===== src/rtl/regfile_wb_arbiter_if.sv =====
// regfile_wb_arbiter_if: writeback request bus and register-file write port
interface regfile_wb_arbiter_if #(
  parameter int N       = 64,
  parameter int NUM_REQ = 3,
  parameter int ADDR_W  = 5
);
  localparam int GW = $clog2(NUM_REQ);
  logic                  rf_stall;
  logic [NUM_REQ-1:0]    req_valid;
  logic [NUM_REQ-1:0]    req_ready;
  logic [NUM_REQ*ADDR_W-1:0] req_addr;
  logic [NUM_REQ*N-1:0]  req_data;
  logic                  rf_we;
  logic [ADDR_W-1:0]     rf_waddr;
  logic [N-1:0]          rf_wdata;
  logic [GW-1:0]         grant_id;
  logic                  x0_drop;
  logic                  contention;
  modport slave (
    input  rf_stall, req_valid, req_addr, req_data,
    output req_ready, rf_we, rf_waddr, rf_wdata, grant_id, x0_drop, contention
  );
  modport master (
    output rf_stall, req_valid, req_addr, req_data,
    input  req_ready, rf_we, rf_waddr, rf_wdata, grant_id, x0_drop, contention
  );
endinterface


===== src/rtl/regfile_wb_arbiter.sv =====
// regfile_wb_arbiter: round-robin arbitration of writeback sources onto one register-file write port
module regfile_wb_arbiter #(
  parameter int N       = 64,
  parameter int NUM_REQ = 3,
  parameter int ADDR_W  = 5
) (
  input  logic clk,
  input  logic reset_n,
  regfile_wb_arbiter_if.slave bus
);
  localparam int GW = $clog2(NUM_REQ);
  logic [GW-1:0]     rr_ptr;
  logic [GW-1:0]     g;
  logic              found;
  logic              take;
  logic [ADDR_W-1:0] g_addr;
  logic [N-1:0]      g_data;
  // Two passes: sources at or above rr_ptr first, then wrap to the lowest indices.
  always_comb begin
    g = '0;
    found = 1'b0;
    for (int j = 0; j < NUM_REQ; j++)
      if (!found && bus.req_valid[j] && GW'(j) >= rr_ptr) begin
        found = 1'b1;
        g = GW'(j);
      end
    for (int j = 0; j < NUM_REQ; j++)
      if (!found && bus.req_valid[j]) begin
        found = 1'b1;
        g = GW'(j);
      end
  end
  always_comb begin
    g_addr = '0;
    g_data = '0;
    for (int j = 0; j < NUM_REQ; j++)
      if (g == GW'(j)) begin
        g_addr = bus.req_addr[j*ADDR_W +: ADDR_W];
        g_data = bus.req_data[j*N +: N];
      end
  end
  assign take           = found && !bus.rf_stall && reset_n;
  assign bus.req_ready  = take ? NUM_REQ'(1) << g : '0;
  assign bus.contention = ($countones(bus.req_valid) > 1) && !bus.rf_stall;
  always_ff @(posedge clk or negedge reset_n) begin
    if (!reset_n) begin
      bus.rf_we    <= 1'b0;
      bus.rf_waddr <= '0;
      bus.rf_wdata <= '0;
      bus.grant_id <= '0;
      bus.x0_drop  <= 1'b0;
      rr_ptr       <= '0;
    end else if (take) begin
      bus.rf_we    <= |g_addr;
      bus.rf_waddr <= g_addr;
      bus.rf_wdata <= g_data;
      bus.grant_id <= g;
      bus.x0_drop  <= ~|g_addr;
      rr_ptr       <= (g == GW'(NUM_REQ-1)) ? '0 : g + 1'b1;
    end else begin
      bus.rf_we    <= 1'b0;
      bus.x0_drop  <= 1'b0;
    end
  end
endmodule


===== src/flat_wrapper.sv =====
// flat-port wrapper written by rule: the top's interface ports become plain ports
module regfile_wb_arbiter_flat 
#(
  parameter int N       = 64,
  parameter int NUM_REQ = 3,
  parameter int ADDR_W  = 5
)
  (clk, reset_n, bus_rf_stall, bus_req_valid, bus_req_addr, bus_req_data, bus_req_ready, bus_rf_we, bus_rf_waddr, bus_rf_wdata, bus_grant_id, bus_x0_drop, bus_contention);
  regfile_wb_arbiter_if #(.N(N), .NUM_REQ(NUM_REQ), .ADDR_W(ADDR_W)) bus_i ();
  input  logic clk;
  input  logic reset_n;
  input wire logic [$bits(bus_i.rf_stall)-1:0] bus_rf_stall;
  input wire logic [$bits(bus_i.req_valid)-1:0] bus_req_valid;
  input wire logic [$bits(bus_i.req_addr)-1:0] bus_req_addr;
  input wire logic [$bits(bus_i.req_data)-1:0] bus_req_data;
  output wire logic [$bits(bus_i.req_ready)-1:0] bus_req_ready;
  output wire logic [$bits(bus_i.rf_we)-1:0] bus_rf_we;
  output wire logic [$bits(bus_i.rf_waddr)-1:0] bus_rf_waddr;
  output wire logic [$bits(bus_i.rf_wdata)-1:0] bus_rf_wdata;
  output wire logic [$bits(bus_i.grant_id)-1:0] bus_grant_id;
  output wire logic [$bits(bus_i.x0_drop)-1:0] bus_x0_drop;
  output wire logic [$bits(bus_i.contention)-1:0] bus_contention;
  assign bus_i.rf_stall = bus_rf_stall;
  assign bus_i.req_valid = bus_req_valid;
  assign bus_i.req_addr = bus_req_addr;
  assign bus_i.req_data = bus_req_data;
  assign bus_req_ready = bus_i.req_ready;
  assign bus_rf_we = bus_i.rf_we;
  assign bus_rf_waddr = bus_i.rf_waddr;
  assign bus_rf_wdata = bus_i.rf_wdata;
  assign bus_grant_id = bus_i.grant_id;
  assign bus_x0_drop = bus_i.x0_drop;
  assign bus_contention = bus_i.contention;
  regfile_wb_arbiter #(.N(N), .NUM_REQ(NUM_REQ), .ADDR_W(ADDR_W)) u_core (.clk(clk), .reset_n(reset_n), .bus(bus_i));
endmodule

===== config.mk =====
export PLATFORM = asap7
export DESIGN_NAME = regfile_wb_arbiter_flat
export DESIGN_NICKNAME = d
export VERILOG_FILES = /design/src/rtl/regfile_wb_arbiter_if.sv /design/src/rtl/regfile_wb_arbiter.sv /design/src/flat_wrapper.sv
export SDC_FILE = /design/constraint.sdc
export NUM_CORES = 1
export LEC_CHECK = 0
export ABC_AREA = 1
export BUFFER_PORTS_ARGS = -buffer_cell BUFx2_ASAP7_75t_R
export CAP_MARGIN = 20
export CORE_UTILIZATION = 47
export CORNER = BC
export DETAILED_ROUTE_END_ITERATION = 7
export PLACE_DENSITY = 0.8
export SLEW_MARGIN = 20
export SYNTH_ARGS = -nofsm -noshare
export SYNTH_HDL_FRONTEND = slang
export SYNTH_SLANG_ARGS = --single-unit

===== constraint.sdc =====
# times in ps, capacitances in fF
create_clock -name clk -period 444 [get_ports clk]
set_input_delay 133.2 -clock clk [delete_from_list [all_inputs] [get_ports clk]]
set_output_delay 133.2 -clock clk [all_outputs]
set_load 10 [all_outputs]

* Yosys cells after proc, flatten, opt, wreduce, memory -nomap -nowiden *
Cells that the tools add are included.

word-level totals
  bits of input ports = 213
  flip-flop bits (word level) = 75
  word-level logic and storage cells = 57

operators by class
  $lt $le $gt $ge = 4
  shift operators = 1
  equality and inequality tests = 2
  reduce and logical (&&, ||, !) cells = 20
  mux-type cells = 21
  add/sub/neg operators = 3

operator list
  cell                                                                    count
  64-bit two-way mux                                                      3
  32-bit by 1-bit adder with 32-bit output                                1
  32-bit by 2-bit > comparator with 1-bit output (second input constant)  1
  5-bit two-way mux                                                       3
  1-bit logical AND                                                       11
  2-bit two-way mux                                                       5
  1-bit two-way mux                                                       9
  1-bit zero test                                                         7
  5-bit OR reduction                                                      1
  1-bit by 2-bit >= comparator with 1-bit output (first input constant)   2
  3-bit two-way mux                                                       1
  1-bit by 2-bit << shifter with 3-bit output (first input constant)      1
  1-bit by 1-bit adder with 2-bit output                                  1
  2-bit by 1-bit adder with 2-bit output (second input constant)          1
  2-bit by 1-bit equality test with 1-bit output (second input constant)  1
  2-bit equality test (second input constant)                             1
  2-bit >= comparator (first input constant)                              1
  2-bit zero test                                                         1

* Logic depth before layout (Yosys ltp) *
Gate-level depths: netlist of the first run.

  word-level depth = 27
  gate-level depth with buffers = 12
  gate-level depth less buffers = 10

* Worst setup path before layout of the first run *
Ideal clock, no wire load.

  path kind = input to output
  from = input bus_req_valid[1]
  to = output bus_req_ready[0]
  data arrival time = 290.0 ps
  setup slack = 20.8 ps
  buffers on the path = 3
  stages = 9
  path through = BUFx4f INVx2 NAND2x1 OAI21x1 AND2x2 BUFx6f AOI21x1 BUFx6f AND2x2

between the ends
  word-level cells in the longest chain between the ends = 19
  elaborated cells on any way between the ends = 25

RTL lines
  item                             RTL line                  text
  start: declaration               flat_wrapper.sv:13        input wire logic [$bits(bus_i.req_valid)-1:0] bus_req_valid;
  1-bit logical AND (2 in series)  regfile_wb_arbiter.sv:23  if (!found && bus.req_valid[j] && GW'(j) >= rr_ptr) begin
  1-bit two-way mux                regfile_wb_arbiter.sv:23
  1-bit zero test                  regfile_wb_arbiter.sv:23
  1-bit logical AND (2 in series)  regfile_wb_arbiter.sv:23
  1-bit two-way mux                regfile_wb_arbiter.sv:23
  1-bit zero test                  regfile_wb_arbiter.sv:28  if (!found && bus.req_valid[j]) begin
  1-bit logical AND                regfile_wb_arbiter.sv:28
  1-bit two-way mux                regfile_wb_arbiter.sv:28
  1-bit zero test                  regfile_wb_arbiter.sv:28
  1-bit logical AND                regfile_wb_arbiter.sv:28
  1-bit two-way mux                regfile_wb_arbiter.sv:28
  1-bit zero test                  regfile_wb_arbiter.sv:28
  1-bit logical AND                regfile_wb_arbiter.sv:28
  1-bit two-way mux                regfile_wb_arbiter.sv:28
  1-bit logical AND (2 in series)  regfile_wb_arbiter.sv:42  assign take = found && !bus.rf_stall && reset_n;
  3-bit two-way mux *              regfile_wb_arbiter.sv:43  assign bus.req_ready = take ? NUM_REQ'(1) << g : '0;
  end: declaration                 flat_wrapper.sv:16        output wire logic [$bits(bus_i.req_ready)-1:0] bus_req_ready;

Mark *: on every way between the ends. The rest lies on a longest branch, timed or not.

* Worst setup path in the final report of the first run *
  from = input bus_req_valid[0]
  to = output bus_req_ready[0]

between the ends
  word-level cells in the longest chain between the ends = 22
  elaborated cells on any way between the ends = 28

RTL lines
  item                             RTL line
  1-bit logical AND                regfile_wb_arbiter.sv:23
  1-bit two-way mux                regfile_wb_arbiter.sv:23
  1-bit zero test                  regfile_wb_arbiter.sv:23
  1-bit logical AND (2 in series)  regfile_wb_arbiter.sv:23
  1-bit two-way mux                regfile_wb_arbiter.sv:23
  1-bit zero test                  regfile_wb_arbiter.sv:23
  1-bit logical AND (2 in series)  regfile_wb_arbiter.sv:23
  1-bit two-way mux                regfile_wb_arbiter.sv:23
  [3 not listed]                   n/a
  1-bit zero test                  regfile_wb_arbiter.sv:28
  1-bit logical AND                regfile_wb_arbiter.sv:28
  1-bit two-way mux                regfile_wb_arbiter.sv:28
  1-bit zero test                  regfile_wb_arbiter.sv:28
  1-bit logical AND                regfile_wb_arbiter.sv:28
  1-bit two-way mux                regfile_wb_arbiter.sv:28
  1-bit logical AND (2 in series)  regfile_wb_arbiter.sv:42
  3-bit two-way mux *              regfile_wb_arbiter.sv:43

Marks and branches as above.

==> impl_summary.md, run 1 <==
GRT
The largest net degree at the start of global routing is 89. The leftover overflow at the end of global routing is 0. The number of global-route vias before repair came to 5743. The first global-routing pass estimated 2.78 mm of wire. Across every metal layer, demand over resource in global routing totals 0.110.

Die
The number of placement rows is 44. The chip width is 14.0 um. The number of top-level pins is 290. The floorplan step set the die height to ~14 um.

For this configuration, the core starts out at a cell density of 0.477. The core region is between 100 and 150 um2. The area of the die is about 200 um2.

Setup path
The capturing element type of the critical path is an output port. The type of the worst setup path is input pin to output port. The largest fanout on the critical path is 6. For the worst setup path, the data arrival time is 292 ps. The worst reg2reg path depth is 7.

The kind of start point of the critical path is an input pin. For the worst setup path, the data required time is between 300 and 400 ps.

Power and ir drop
The leakage power total is 41.2 nW. The portion of total power attributed to the clock network is 0.160. The peak supply drop is 0.00261 V. The switching power of the nets is between 500 and 600 uW. The cell internal power dissipation is 577 uW.

The switching fraction of total power is 0.479. Of the total power, combinational logic draws 0.535. The areal power density over the cells is about 12000 nW/um2. Of the total power, registers draw 0.305. The total power consumption of the routed design is 1.11 mW.

Clocking
The number of gates resized after CTS is 0. After clock tree synthesis, the clock-pin slew on the worst setup and hold paths is 17 ps. The clock root buffer is BUFx4_ASAP7_75t_R.

TritonCTS built the clock tree. The clock passes through at most 2 buffers. The TritonCTS sink count is 74.

The hold-fix buffer count after cts is 0. The number of setup buffers added after CTS is 0. In this run the number of H-tree levels came out at 3. In this run, CTS created clock tree buffers numbering 9. The clock latency reported for the late side of the worst-skew pair is about 47 ps.

Job
The tool flagged a number of max-cap violations equal to 0.

STA
Setup repair after global routing left no endpoint under its margin. For the pin with the worst max-slew slack, the measured transition is around 270 ps. In the final timing run, aggregate negative setup slack is 0 ps. The number of max-slew violations in the final report is 0. Subtracting the final worst setup slack from the clock period gives 425 ps. The worst pin sits at a relative slew slack of 0.155.

The setup violation total in the final timing report is 0. Derived from the worst setup path, the maximum achievable clock frequency is 2.35 GHz. For the final database, setup skew stands at 3.20 ps. The final hold violation count came to 0. The post-route clock period utilization is 0.958.

Yosys
Of the post-synthesis cell area, the dominant cell type holds 0.413. The leading cell type by number of instances after synthesis is AOI22x1_ASAP7_75t_R. The register bit count reported by yosys is between 70 and 80. The instance count of the mapped netlist is around 450. A synthesized cell averages between 0.15 and 0.2 um2.

The async set-reset flop share out of synthesis is 1.00. The prevailing post-synth register cell is DFFASRHQNx1_ASAP7_75t_R. Yosys attributes the largest share of cell area to DFFASRHQNx1_ASAP7_75t_R (41%), AOI22x1_ASAP7_75t_R (26%), AOI21x1_ASAP7_75t_R (11%), INVx1_ASAP7_75t_R (5.4%), BUFx6f_ASAP7_75t_R (2.6%). The total standard cell area after synthesis is 68.0 um2.

For this run, the number of Yosys warnings is 1. After synthesis, the netlist uses 23 different library cells. Counting instances in the post-synthesis netlist gives the leading cell types as AOI22x1_ASAP7_75t_R (122), INVx1_ASAP7_75t_R (84), DFFASRHQNx1_ASAP7_75t_R (74).

For this run, the register share of the synthesized area comes to 0.413. The dominant cell type by area after synthesis is DFFASRHQNx1_ASAP7_75t_R.

Drt
The M4 layer wire length in the routed design is 280 um. The number of DRC violations after detailed-routing iteration 0 is approximately 120. For this block, the via count after detailed routing is 5922. The highest metal layer with signal wires is M5. The detailed router put a total of about 580 um of wire on M2. The length of the first detailed-routing pass in iterations is 4. Detailed routing placed a total of 762 um of wire on M3. The number of antenna-violating nets in the routed design is 0. The routed design has 1.78 mm of wire. The number of remaining DRC errors is 0. The detail-routed via count per cell is 6.65. After detailed routing, the average wire length per cell comes to 1.99 um.

Layout
The fill cell total of the finished layout is ~710. The growth of design area from synthesis to finish is 38.6%. The final layout contains 1011 nets. In the final layout, the share of cells above drive strength 1 is 0.406. The number of antenna diodes in the final layout is 0.

Hold path
The number of cells on the worst hold path is 1. The tightest min-delay check is of the flip-flop to flip-flop type.

Placement
The port buffer count is 289. The congestion estimate from routability-driven global placement came to about 0.60. The detailed placer's ending HPWL is 1.42 mm.

Status
The run finished with clean final reports.
-- flip-flops by register name, summed over array words and instances, names as in the netlist --
signal / flops
u_core.bus.rf_we: 1
u_core.rr_ptr: 2
u_core.bus.rf_waddr: 5
u_core.bus.rf_wdata: 64
u_core.bus.x0_drop: 1
u_core.bus.grant_id: 1
-- area by class of cell --
class | instances | area (um2) | share of cell area
Clock buffer | 15 | 1.72 | 0.0183
Clock inverter | 1 | 0.0729 | 0.000774
Inverter | 88 | 3.91 | 0.0415
Multi-Input combinational cell | 252 | 32.3 | 0.343
Sequential cell | 74 | 28.1 | 0.298
Tap cell | 88 | 2.57 | 0.0272
Tie cell | 74 | 3.24 | 0.0343
Timing Repair Buffer | 299 | 22.4 | 0.237
-- worst max-delay path: stages --
cell and delay [ps]:
BUFx2_ASAP7_75t_R 16, NAND2x1_ASAP7_75t_R 15, AOI21x1_ASAP7_75t_R 15, OR4x1_ASAP7_75t_R 35, NAND3x2_ASAP7_75t_R 21, INVx1_ASAP7_75t_R 11, AND2x2_ASAP7_75t_R 18, BUFx2_ASAP7_75t_R 25
-- layer usage --
metal	global-route usage	up-vias
M1	-	2206
M2	0.236	3033
M3	0.194	511
M4	0.0610	172
M5	0.0586	0
M6	0	0
M7	0	-
-- path summary, 6_finish.rpt --
check	startpoint	to	slack, ps
max in group asynchronous	reset_n	u_core.bus.rf_wdata[7]	292
min in group asynchronous	reset_n	u_core.bus.rf_wdata[53]	111
hold reg to reg	u_core.bus.rf_wdata[27]	u_core.bus.rf_wdata[27]	40
hold / removal	u_core.bus.rf_wdata[27]	u_core.bus.rf_wdata[27]	40
setup reg to reg	u_core.rr_ptr[0]	u_core.bus.rf_wdata[31]	124
setup / recovery	bus_req_valid[0]	bus_req_ready[0]	19
-- cell families (layout without fill, tap and decap cells) --
group	after synthesis	after routing	share of synthesized area
AOI/OAI and AO/OA	213	213	0.420
and+or+nand+nor	39	39	0.0536
DFF	74	74	0.413
other	1	74	0.000644
buffers and inverters	126	403	0.113
-- through the flow --
step / instances / util / setup WS [ps] / cell area (um2) / hold WS [ps]
after global placement: 875 / 0.649 / 23.1 / 92.4 / 39.2
after CTS: 891 / 0.662 / 19.7 / 94.2 / 39.7
after detailed placement: 875 / 0.649 / 19.7 / 92.4 / 39.2
after global routing: 891 / 0.662 / 13.9 / 94.2 / 40.4
after floorplan: 526 / - / 20.8 / 71.2 / 38.3
final: 891 / 0.662 / 18.8 / 94.2 / 39.6
-- power by group through the flow --
| stage | combinational, mW | sequential (mW) | clock, mW |
|---|---|---|---|
| 6_report | 0.592 | 0.338 | 0.177 |
| 5_1_grt | 0.610 | 0.341 | 0.188 |
| 4_1_cts | 0.589 | 0.338 | 0.180 |
| 3_5_place_dp | 0.588 | 0.343 | 0 |
| 3_3_place_gp | 0.583 | 0.342 | 0 |
| 2_1_floorplan | 0.457 | 0.339 | 0 |
-- cell usage in the layout (no fill, tap or decap) --
| master | count |
|---|---|
| BUFx2_ASAP7_75t_R | 292 |
| AOI22x1_ASAP7_75t_R | 122 |
| INVx1_ASAP7_75t_R | 84 |
| DFFASRHQNx1_ASAP7_75t_R | 74 |
| TIEHIx1_ASAP7_75t_R | 74 |
| AOI21x1_ASAP7_75t_R | 67 |
| NAND2x1_ASAP7_75t_R | 13 |
| OAI21x1_ASAP7_75t_R | 10 |
| NOR2x1_ASAP7_75t_R | 10 |
| BUFx4_ASAP7_75t_R | 9 |
| AO21x1_ASAP7_75t_R | 8 |
| AND3x1_ASAP7_75t_R | 7 |
| BUFx6f_ASAP7_75t_R | 7 |
| INVx2_ASAP7_75t_R | 4 |
| AND2x2_ASAP7_75t_R | 4 |
| AOI221x1_ASAP7_75t_R | 3 |
| BUFx3_ASAP7_75t_R | 3 |
| AOI211x1_ASAP7_75t_R | 2 |
| BUFx8_ASAP7_75t_R | 2 |
| OR4x1_ASAP7_75t_R | 1 |
| NAND3x2_ASAP7_75t_R | 1 |
| OA211x2_ASAP7_75t_R | 1 |
| OR2x2_ASAP7_75t_R | 1 |
| NAND3x1_ASAP7_75t_R | 1 |
| NOR3x1_ASAP7_75t_R | 1 |
| INVx3_ASAP7_75t_R | 1 |
| BUFx12_ASAP7_75t_R | 1 |
Note: power is estimated with default switching activity, not from simulation.
==> run 2, diff against run 1 <==
==> constraint.sdc (replaced) <==
# times in ps, capacitances in fF
create_clock -name clk -period 444 [get_ports clk]
set_input_delay 133.2 -clock clk [delete_from_list [all_inputs] [get_ports clk]]
set_output_delay 133.2 -clock clk [all_outputs]
set_load 1 [all_outputs]
==> run 2 against run 1 <==
Compared with the run above:
- design area is 0.46% lower
- global-route usage grew 0.11 points
- sequential cell count stayed put
- critical path type unchanged
- clock skew fell by 0.34 ps
- clock power down 11%
- non-clock buffer count is 2 lower
- die area stayed put
- combinational power shrank 32%
- maximum frequency is 2.2% higher
- first-iteration DRC count increased by 29%
- final cell count is 0.22% lower
==> impl_summary.md, run 2 (same netlist as run 1, synthesis figures left out) <==
Status
The flow ran to the end, and the final reports show no timing, DRC or antenna violations.

Layout
The fill cell total of the finished layout is 761 (+6.6%). The top cell types in the final layout, fill and taps aside, are BUFx2_ASAP7_75t_R (293), AOI22x1_ASAP7_75t_R (122), INVx1_ASAP7_75t_R (84), DFFASRHQNx1_ASAP7_75t_R (74), TIEHIx1_ASAP7_75t_R (74). The post-route cell area was 93.8 um2 (-0.46%). The fraction of final layout cells sized beyond drive strength 1 is 0.404 (-0.00148). The number of antenna cells inserted came to 0 (unchanged). In the final layout, the registers with the most flip-flops are u_core.bus.rf_wdata (64), u_core.bus.rf_waddr (5), u_core.rr_ptr (2).

The share of the core filled with cells in the final layout is 0.659 (-0.00307). From synthesis to final layout, the design area changed by 38.0%. The total number of nets in the final design came to 1009 (-0.20%). The multi-input logic area is 32.3 um2 (unchanged). The most common cell after layout, fill and taps aside is BUFx2_ASAP7_75t_R. The storage element area came to 28.1 um2 (unchanged). The number of flip-flops under the largest register name is 64 (unchanged). The top register by number of flip-flops is u_core.bus.rf_wdata.

Clocking
The TritonCTS sink count is 74 (unchanged). The TritonCTS clock tree is built. The CTS clock-pin slew for the worst setup and hold paths was 18 ps (about the same). The clock latency reported for the late side of the worst-skew pair is 47 ps (about the same). The post-CTS repair timing setup buffer count is 0 (unchanged). The hold-fix buffer count after cts is 0 (unchanged). The tree is rooted in a BUFx4_ASAP7_75t_R. The H-tree level count came to 3 (unchanged). The number of gates resized after CTS is 0 (unchanged). The maximum number of buffers from clock root to sink was 2 (unchanged). The number of buffers created by CTS is 9 (unchanged).

Power and ir drop
The leakage power total was 40.8 nW (-1.0%). The total power consumption of the routed design is 898 uW (-19%). The peak supply drop is 0.00317 V (+21%). The areal power density over the cells is 9570 nW/um2 (-19%).

Die
The floorplan die height was 14.0 um (unchanged). The number of placement rows was 44 (unchanged). The area of the die is 197 um2 (unchanged). The initial standard-cell utilization of the core was 0.477 (unchanged). The number of top-level pins is 290 (unchanged). The chip width was 14.0 um (unchanged). The core area came to 142 um2 (unchanged).

Setup path
The endpoint arrival time on the critical path is 283 ps (-9 ps). The largest fanout on the critical path is 9 (+3). The worst setup path is of the input pin to output port kind. The capturing element type of the critical path is an output port.

The worst setup path is launched from an input pin. The required time at the worst-slack endpoint is 311 ps (about the same).

Hold path
The min-delay analysis places its worst path in the category flip-flop to flip-flop.

Drt
The detail-routed via count per cell was 6.70 (+0.77%). The total wire length after detailed routing is 1.79 mm (+0.68%). The M2 routed wirelength after detailed routing was 579 um (unchanged). The total vias in the final route came to 5954 (+0.54%). The number of antenna-violating nets in the routed design is 0 (unchanged). The routed length per placed instance is 2.01 um (+0.90%). The length of the first detailed-routing pass in iterations was 4 (unchanged).

The M3 wire length is 762 um (unchanged). The number of DRC violations after detailed-routing iteration 0 came to 150 (+29%). The M4 layer wire length in the routed design is 279 um (-0.36%). The number of remaining DRC errors is 0 (unchanged).

STA
The final critical-path required period is 416 ps (-8.99 ps). The summed negative setup slack over all endpoints is 0 ps (unchanged). The final worst hold slack is 39.6 ps (+0.0268 ps). The worst max-slew margin expressed relative to the limit is 0.301 (+0.146). The setup violation total in the final timing report is 0 (unchanged).

The final hold violation count is 0 (unchanged). The maximum clock rate came to 2.40 GHz (+2.2%). The post-route clock skew is 2.86 ps (-0.341 ps). The number of max-slew violations in the final report is 0 (unchanged). The slew of the pin with the lowest slew margin is 224 ps (-46.7 ps). The post-route clock period utilization is 0.937 (-0.0202). Setup repair after global routing left no endpoint under its margin.

GRT
The M3 capacity usage during global routing is 0.198 (+0.00391). The leftover overflow at the end of global routing is 0 (unchanged). The first-pass GRT wire length is 2.80 mm (+0.79%). The largest net degree at the start of global routing is 89 (unchanged). The layer carrying the most global-route usage is M2. The M2 track demand over resource in global routing is 0.236 (+0.000513). The global-route total usage across every layer is 0.111 (+0.00109).

The M4 global-route usage is 0.0561 (-0.00488). The number of global-route vias before repair is 5865 (+2.1%).

Placement
The placement-stage cell area is 92.3 um2 (-0.19%). The final RePlAce weighted congestion is 0.594 (-0.37%). The detailed placer's ending HPWL is 1.43 mm (+1.0%). The port buffer count is 289 (unchanged).

Job
The number of max-cap violations is 0 (unchanged).
-- run 2: cell types whose count changed in the layout (fill, tap and decap cells not counted) --
cell                change
INVx3_ASAP7_75t_R       +1
BUFx3_ASAP7_75t_R       -2
BUFx12_ASAP7_75t_R      -1
BUFx2_ASAP7_75t_R       +1
BUFx8_ASAP7_75t_R       -1
-- run 2: stage by stage --
| step | instances | setup slack (ps) |
|---|---|---|
| finish | 889 | 27.8 |
| global route | 889 | 22.1 |
| CTS | 889 | 28.2 |
| global placement | 873 | 32.5 |
| detailed placement | 873 | 28.2 |
| floorplan | 526 | 34.1 |
-- run 2: critical path: stages --
cell and delay, ps:
BUFx2_ASAP7_75t_R 21, INVx2_ASAP7_75t_R 12, AOI21x1_ASAP7_75t_R 15, OR4x1_ASAP7_75t_R 35
NAND3x2_ASAP7_75t_R 21, INVx1_ASAP7_75t_R 11, AND2x2_ASAP7_75t_R 18, BUFx2_ASAP7_75t_R 14
-- run 2: per-layer routing --
metal  vias up  part of all wire
M7           -                 0
M6           0                 0
M5           0             0.092
M4         170              0.16
M3         524              0.43
M2        3058              0.32
M1        2202                 -
-- run 2: cell type report --
| class | instances | share of cell area |
|---|---|---|
| Sequential cell | 74 | 0.299 |
| Multi-Input combinational cell | 252 | 0.345 |
| Clock inverter | 2 | 0.00155 |
| Timing Repair Buffer | 297 | 0.236 |
| Tie cell | 74 | 0.0345 |
| Clock buffer | 14 | 0.0148 |
| Inverter | 88 | 0.0417 |
| Tap cell | 88 | 0.0274 |
-- run 2: power by group --
| part | total [mW] | internal (mW) | switching (mW) | leakage (nW) |
|---|---|---|---|---|
| Sequential | 0.338 | 0.298 | 0.0399 | 8.93 |
| Combinational | 0.402 | 0.179 | 0.222 | 30.8 |
| Clock | 0.158 | 0.0721 | 0.0857 | 1.11 |
-- run 2: final timing paths --
check                                   startpoint                 endpoint  slack, ps  cells after the start
min                        u_core.bus.rf_wdata[12]  u_core.bus.rf_wdata[12]         40                      1
max reg2reg                       u_core.rr_ptr[0]         u_core.bus.rf_we        132                     11
min in group asynchronous                  reset_n   u_core.bus.rf_waddr[1]        112                      2
max                               bus_req_valid[1]         bus_req_ready[0]         28                      8
max in group asynchronous                  reset_n  u_core.bus.rf_wdata[19]        291                      2
min reg2reg                u_core.bus.rf_wdata[12]  u_core.bus.rf_wdata[12]         40                      1
==> run 3, diff against run 2 <==
--- a/config.mk
+++ b/config.mk
@@ -8,10 +8,11 @@
 export ABC_AREA = 1
 export BUFFER_PORTS_ARGS = -buffer_cell BUFx2_ASAP7_75t_R
 export CAP_MARGIN = 20
-export CORE_UTILIZATION = 47
+export CORE_MARGIN = 1
+export CORE_UTILIZATION = 50
 export CORNER = BC
 export DETAILED_ROUTE_END_ITERATION = 7
-export PLACE_DENSITY = 0.8
+export PLACE_DENSITY = 0.84
 export SLEW_MARGIN = 20
 export SYNTH_ARGS = -nofsm -noshare
 export SYNTH_HDL_FRONTEND = slang
==> constraint.sdc (replaced) <==
# times in ps, capacitances in fF
create_clock -name clk -period 525 [get_ports clk]
set_input_delay 157.5 -clock clk [delete_from_list [all_inputs] [get_ports clk]]
set_output_delay 157.5 -clock clk [all_outputs]
set_load 1 [all_outputs]
==> run 3 against run 2 <==
Compared with the run above:
- sequential share of layout area down 0.15 points
- non-clock buffer count up 1
- clock-buffer cell count up 1
- critical path type unchanged
- largest cell class unchanged
==> impl_summary.md, run 3 (same netlist as run 1, synthesis figures left out) <==
Die
The chip width came to 13.7 um (-2.6%). The initial standard-cell utilization of the core came to 0.516 (+0.0390). The number of top-level pins is 290 (unchanged). The core area is 132 um2 (-7.6%). The floorplan die height is 13.7 um (-2.6%).

The area of the die came to 187 um2 (-5.2%). The number of placement rows was 42 (-4.5%).

STA
The setup violation total in the final timing report is 0 (unchanged). The final worst hold slack is 39.5 ps (-0.0882 ps). The final worst slack is 45.1 ps (+17.3 ps). The worst max-slew margin expressed relative to the limit is 0.204 (-0.0971).

Timing would allow up to roughly 2.1 GHz. The post-route clock skew came to 2.84 ps (-0.0135 ps). The number of max-slew violations in the final report came to 0 (unchanged).

The summed negative setup slack over all endpoints came to 0 ps (unchanged). Setup repair after global routing left no endpoint under its margin. Subtracting the final worst setup slack from the clock period gives about 480 ps. The post-route clock period utilization is 0.914. The final hold violation count came to 0 (unchanged). The slew of the pin with the lowest slew margin is 255 ps (+31.1 ps).

GRT
The largest net degree at the start of global routing came to 75 (-16%). The first-pass GRT wire length is 2.82 mm (+0.68%). The leftover overflow at the end of global routing was 0 (unchanged). The number of global-route vias before repair came to 5985 (+2.0%). The global-route total usage across every layer was 0.119 (+0.00766).

Clocking
The H-tree level count came to 3 (unchanged). The clock latency reported for the late side of the worst-skew pair came to 47 ps (about the same). The TritonCTS sink count is 74 (unchanged). The post-CTS repair timing setup buffer count came to 0 (unchanged).

TritonCTS built the clock tree. The maximum number of buffers from clock root to sink is 2 (unchanged). The CTS clock-pin slew for the worst setup and hold paths is 16 ps (-2 ps). The number of gates resized after CTS is 0 (unchanged). The number of buffers created by CTS is 9 (unchanged).

The cell sitting at the root of the clock tree is a BUFx4_ASAP7_75t_R. The hold-fix buffer count after cts is 0 (unchanged).

Layout
The area growth from synthesis to layout is 38.7%. Leaving out fill and tap cells, the most frequent cells in the layout are BUFx2_ASAP7_75t_R (290), AOI22x1_ASAP7_75t_R (122), INVx1_ASAP7_75t_R (84), DFFASRHQNx1_ASAP7_75t_R (74), TIEHIx1_ASAP7_75t_R (74). The total number of nets in the final design is 1010 (+0.099%). The top register by number of flip-flops is u_core.bus.rf_wdata. The number of antenna cells inserted came to 0 (unchanged). The number of flip-flops under the largest register name is 64 (unchanged).

The fill cell total of the finished layout is 673 (-12%). The largest registers in the layout are u_core.bus.rf_wdata (64), u_core.bus.rf_waddr (5), u_core.rr_ptr (2). The most common cell after layout, fill and taps aside is BUFx2_ASAP7_75t_R. The post-route non-filler standard cell count is 885 (-0.45%).

The fraction of final layout cells sized beyond drive strength 1 is 0.404 (unchanged).

Drt
The length of the first detailed-routing pass in iterations is 4 (unchanged). The number of antenna-violating nets in the routed design is 0 (unchanged). The total wire length after detailed routing is 1.83 mm (+2.6%).

The routed length per placed instance came to 2.07 um (+3.0%). The total vias in the final route is 5954 (unchanged). The detail-routed via count per cell is 6.73 (+0.45%). The number of remaining DRC errors is 0 (unchanged). The number of DRC violations after detailed-routing iteration 0 came to 105 (-30%).

Power and ir drop
The areal power density over the cells came to 8450 nW/um2 (-12%). The leakage power total was 41.5 nW (+1.7%). The peak supply drop came to 0.00343 V (+8.2%). The total power consumption of the routed design is 797 uW (-11%).

Placement
The detailed placer's ending HPWL is 1.48 mm (+3.4%). The final RePlAce weighted congestion is 0.595 (+0.30%). The post-place setup slack is 45.7 ps (+17.5 ps).

The port buffer count is 289 (unchanged). The cell count after placement came to 870 (-0.34%).

Setup path
The worst setup path is launched from an input pin. STA classifies the critical path endpoint as an output port. The largest fanout on the critical path is 13 (+4).

The required time at the worst-slack endpoint is 368 ps (+57 ps). The endpoint arrival time on the critical path was 322 ps (+39 ps). The worst setup path is of the input pin to output port kind.

Job
The number of max-cap violations was 0 (unchanged).

Hold path
The kind of path behind the tightest hold check is flip-flop to flip-flop.

Status
The run finished with clean final reports.
==> run 3: changes by cell type in the layout (fill, tap and decap cells not counted) <==
cell and change:
BUFx12_ASAP7_75t_R +3, BUFx2_ASAP7_75t_R -3, INVx3_ASAP7_75t_R -2, BUFx3_ASAP7_75t_R +1
BUFx8_ASAP7_75t_R +1
==> run 3: report_power, final <==
part           internal (mW)  total (mW)  switching (mW)
logic                  0.151       0.341           0.189
registers              0.252       0.286          0.0336
clock network         0.0985       0.170          0.0715
==> run 3: final timing paths <==
| kind | cells after the start | end | from | slack [ps] |
|---|---|---|---|---|
| setup / recovery | 8 | bus_req_ready[0] | bus_req_valid[1] | 45 |
| hold / removal | 1 | u_core.bus.rf_wdata[28] | u_core.bus.rf_wdata[28] | 40 |
| setup reg to reg | 11 | u_core.bus.rf_we | u_core.rr_ptr[0] | 192 |
| hold reg to reg | 1 | u_core.bus.rf_wdata[28] | u_core.bus.rf_wdata[28] | 40 |
| max in group asynchronous | 2 | u_core.bus.rf_wdata[32] | reset_n | 359 |
| min in group asynchronous | 2 | u_core.bus.rf_wdata[61] | reset_n | 136 |
==> run 3: final cells by class <==
cell class                      instances  area (um2)  share of cell area
Timing Repair Buffer                  298        22.3               0.236
Inverter                               88        3.91              0.0414
Tap cell                               84        2.45              0.0260
Sequential cell                        74        28.1               0.298
Tie cell                               74        3.24              0.0343
Clock buffer                           15        2.04              0.0217
Multi-Input combinational cell        252        32.3               0.343
==> run 3: worst max-delay path, stage by stage <==
cell,delay (ps)
BUFx2_ASAP7_75t_R,22
INVx2_ASAP7_75t_R,12
AOI21x1_ASAP7_75t_R,15
OR4x1_ASAP7_75t_R,35
NAND3x2_ASAP7_75t_R,31
INVx1_ASAP7_75t_R,14
AND2x2_ASAP7_75t_R,19
BUFx2_ASAP7_75t_R,14
==> run 3: through the flow <==
stage               cell area [um2]   util
floorplan                      71.2      -
global placement               92.2  0.701
detailed placement             92.2  0.701
CTS                            94.3  0.716
global route                   94.3  0.716
finish                         94.3  0.716
==> run 3: routing by layer <==
metal  vias up  wire [um]  track usage  share of wire
M1        2203          -            -              -
M2        3025        547        0.246           0.30
M3         554        824        0.224           0.45
M4         172        293       0.0592           0.16
M5           0        167       0.0623          0.091
M6           0          0            0              0
M7           -          0            0              0
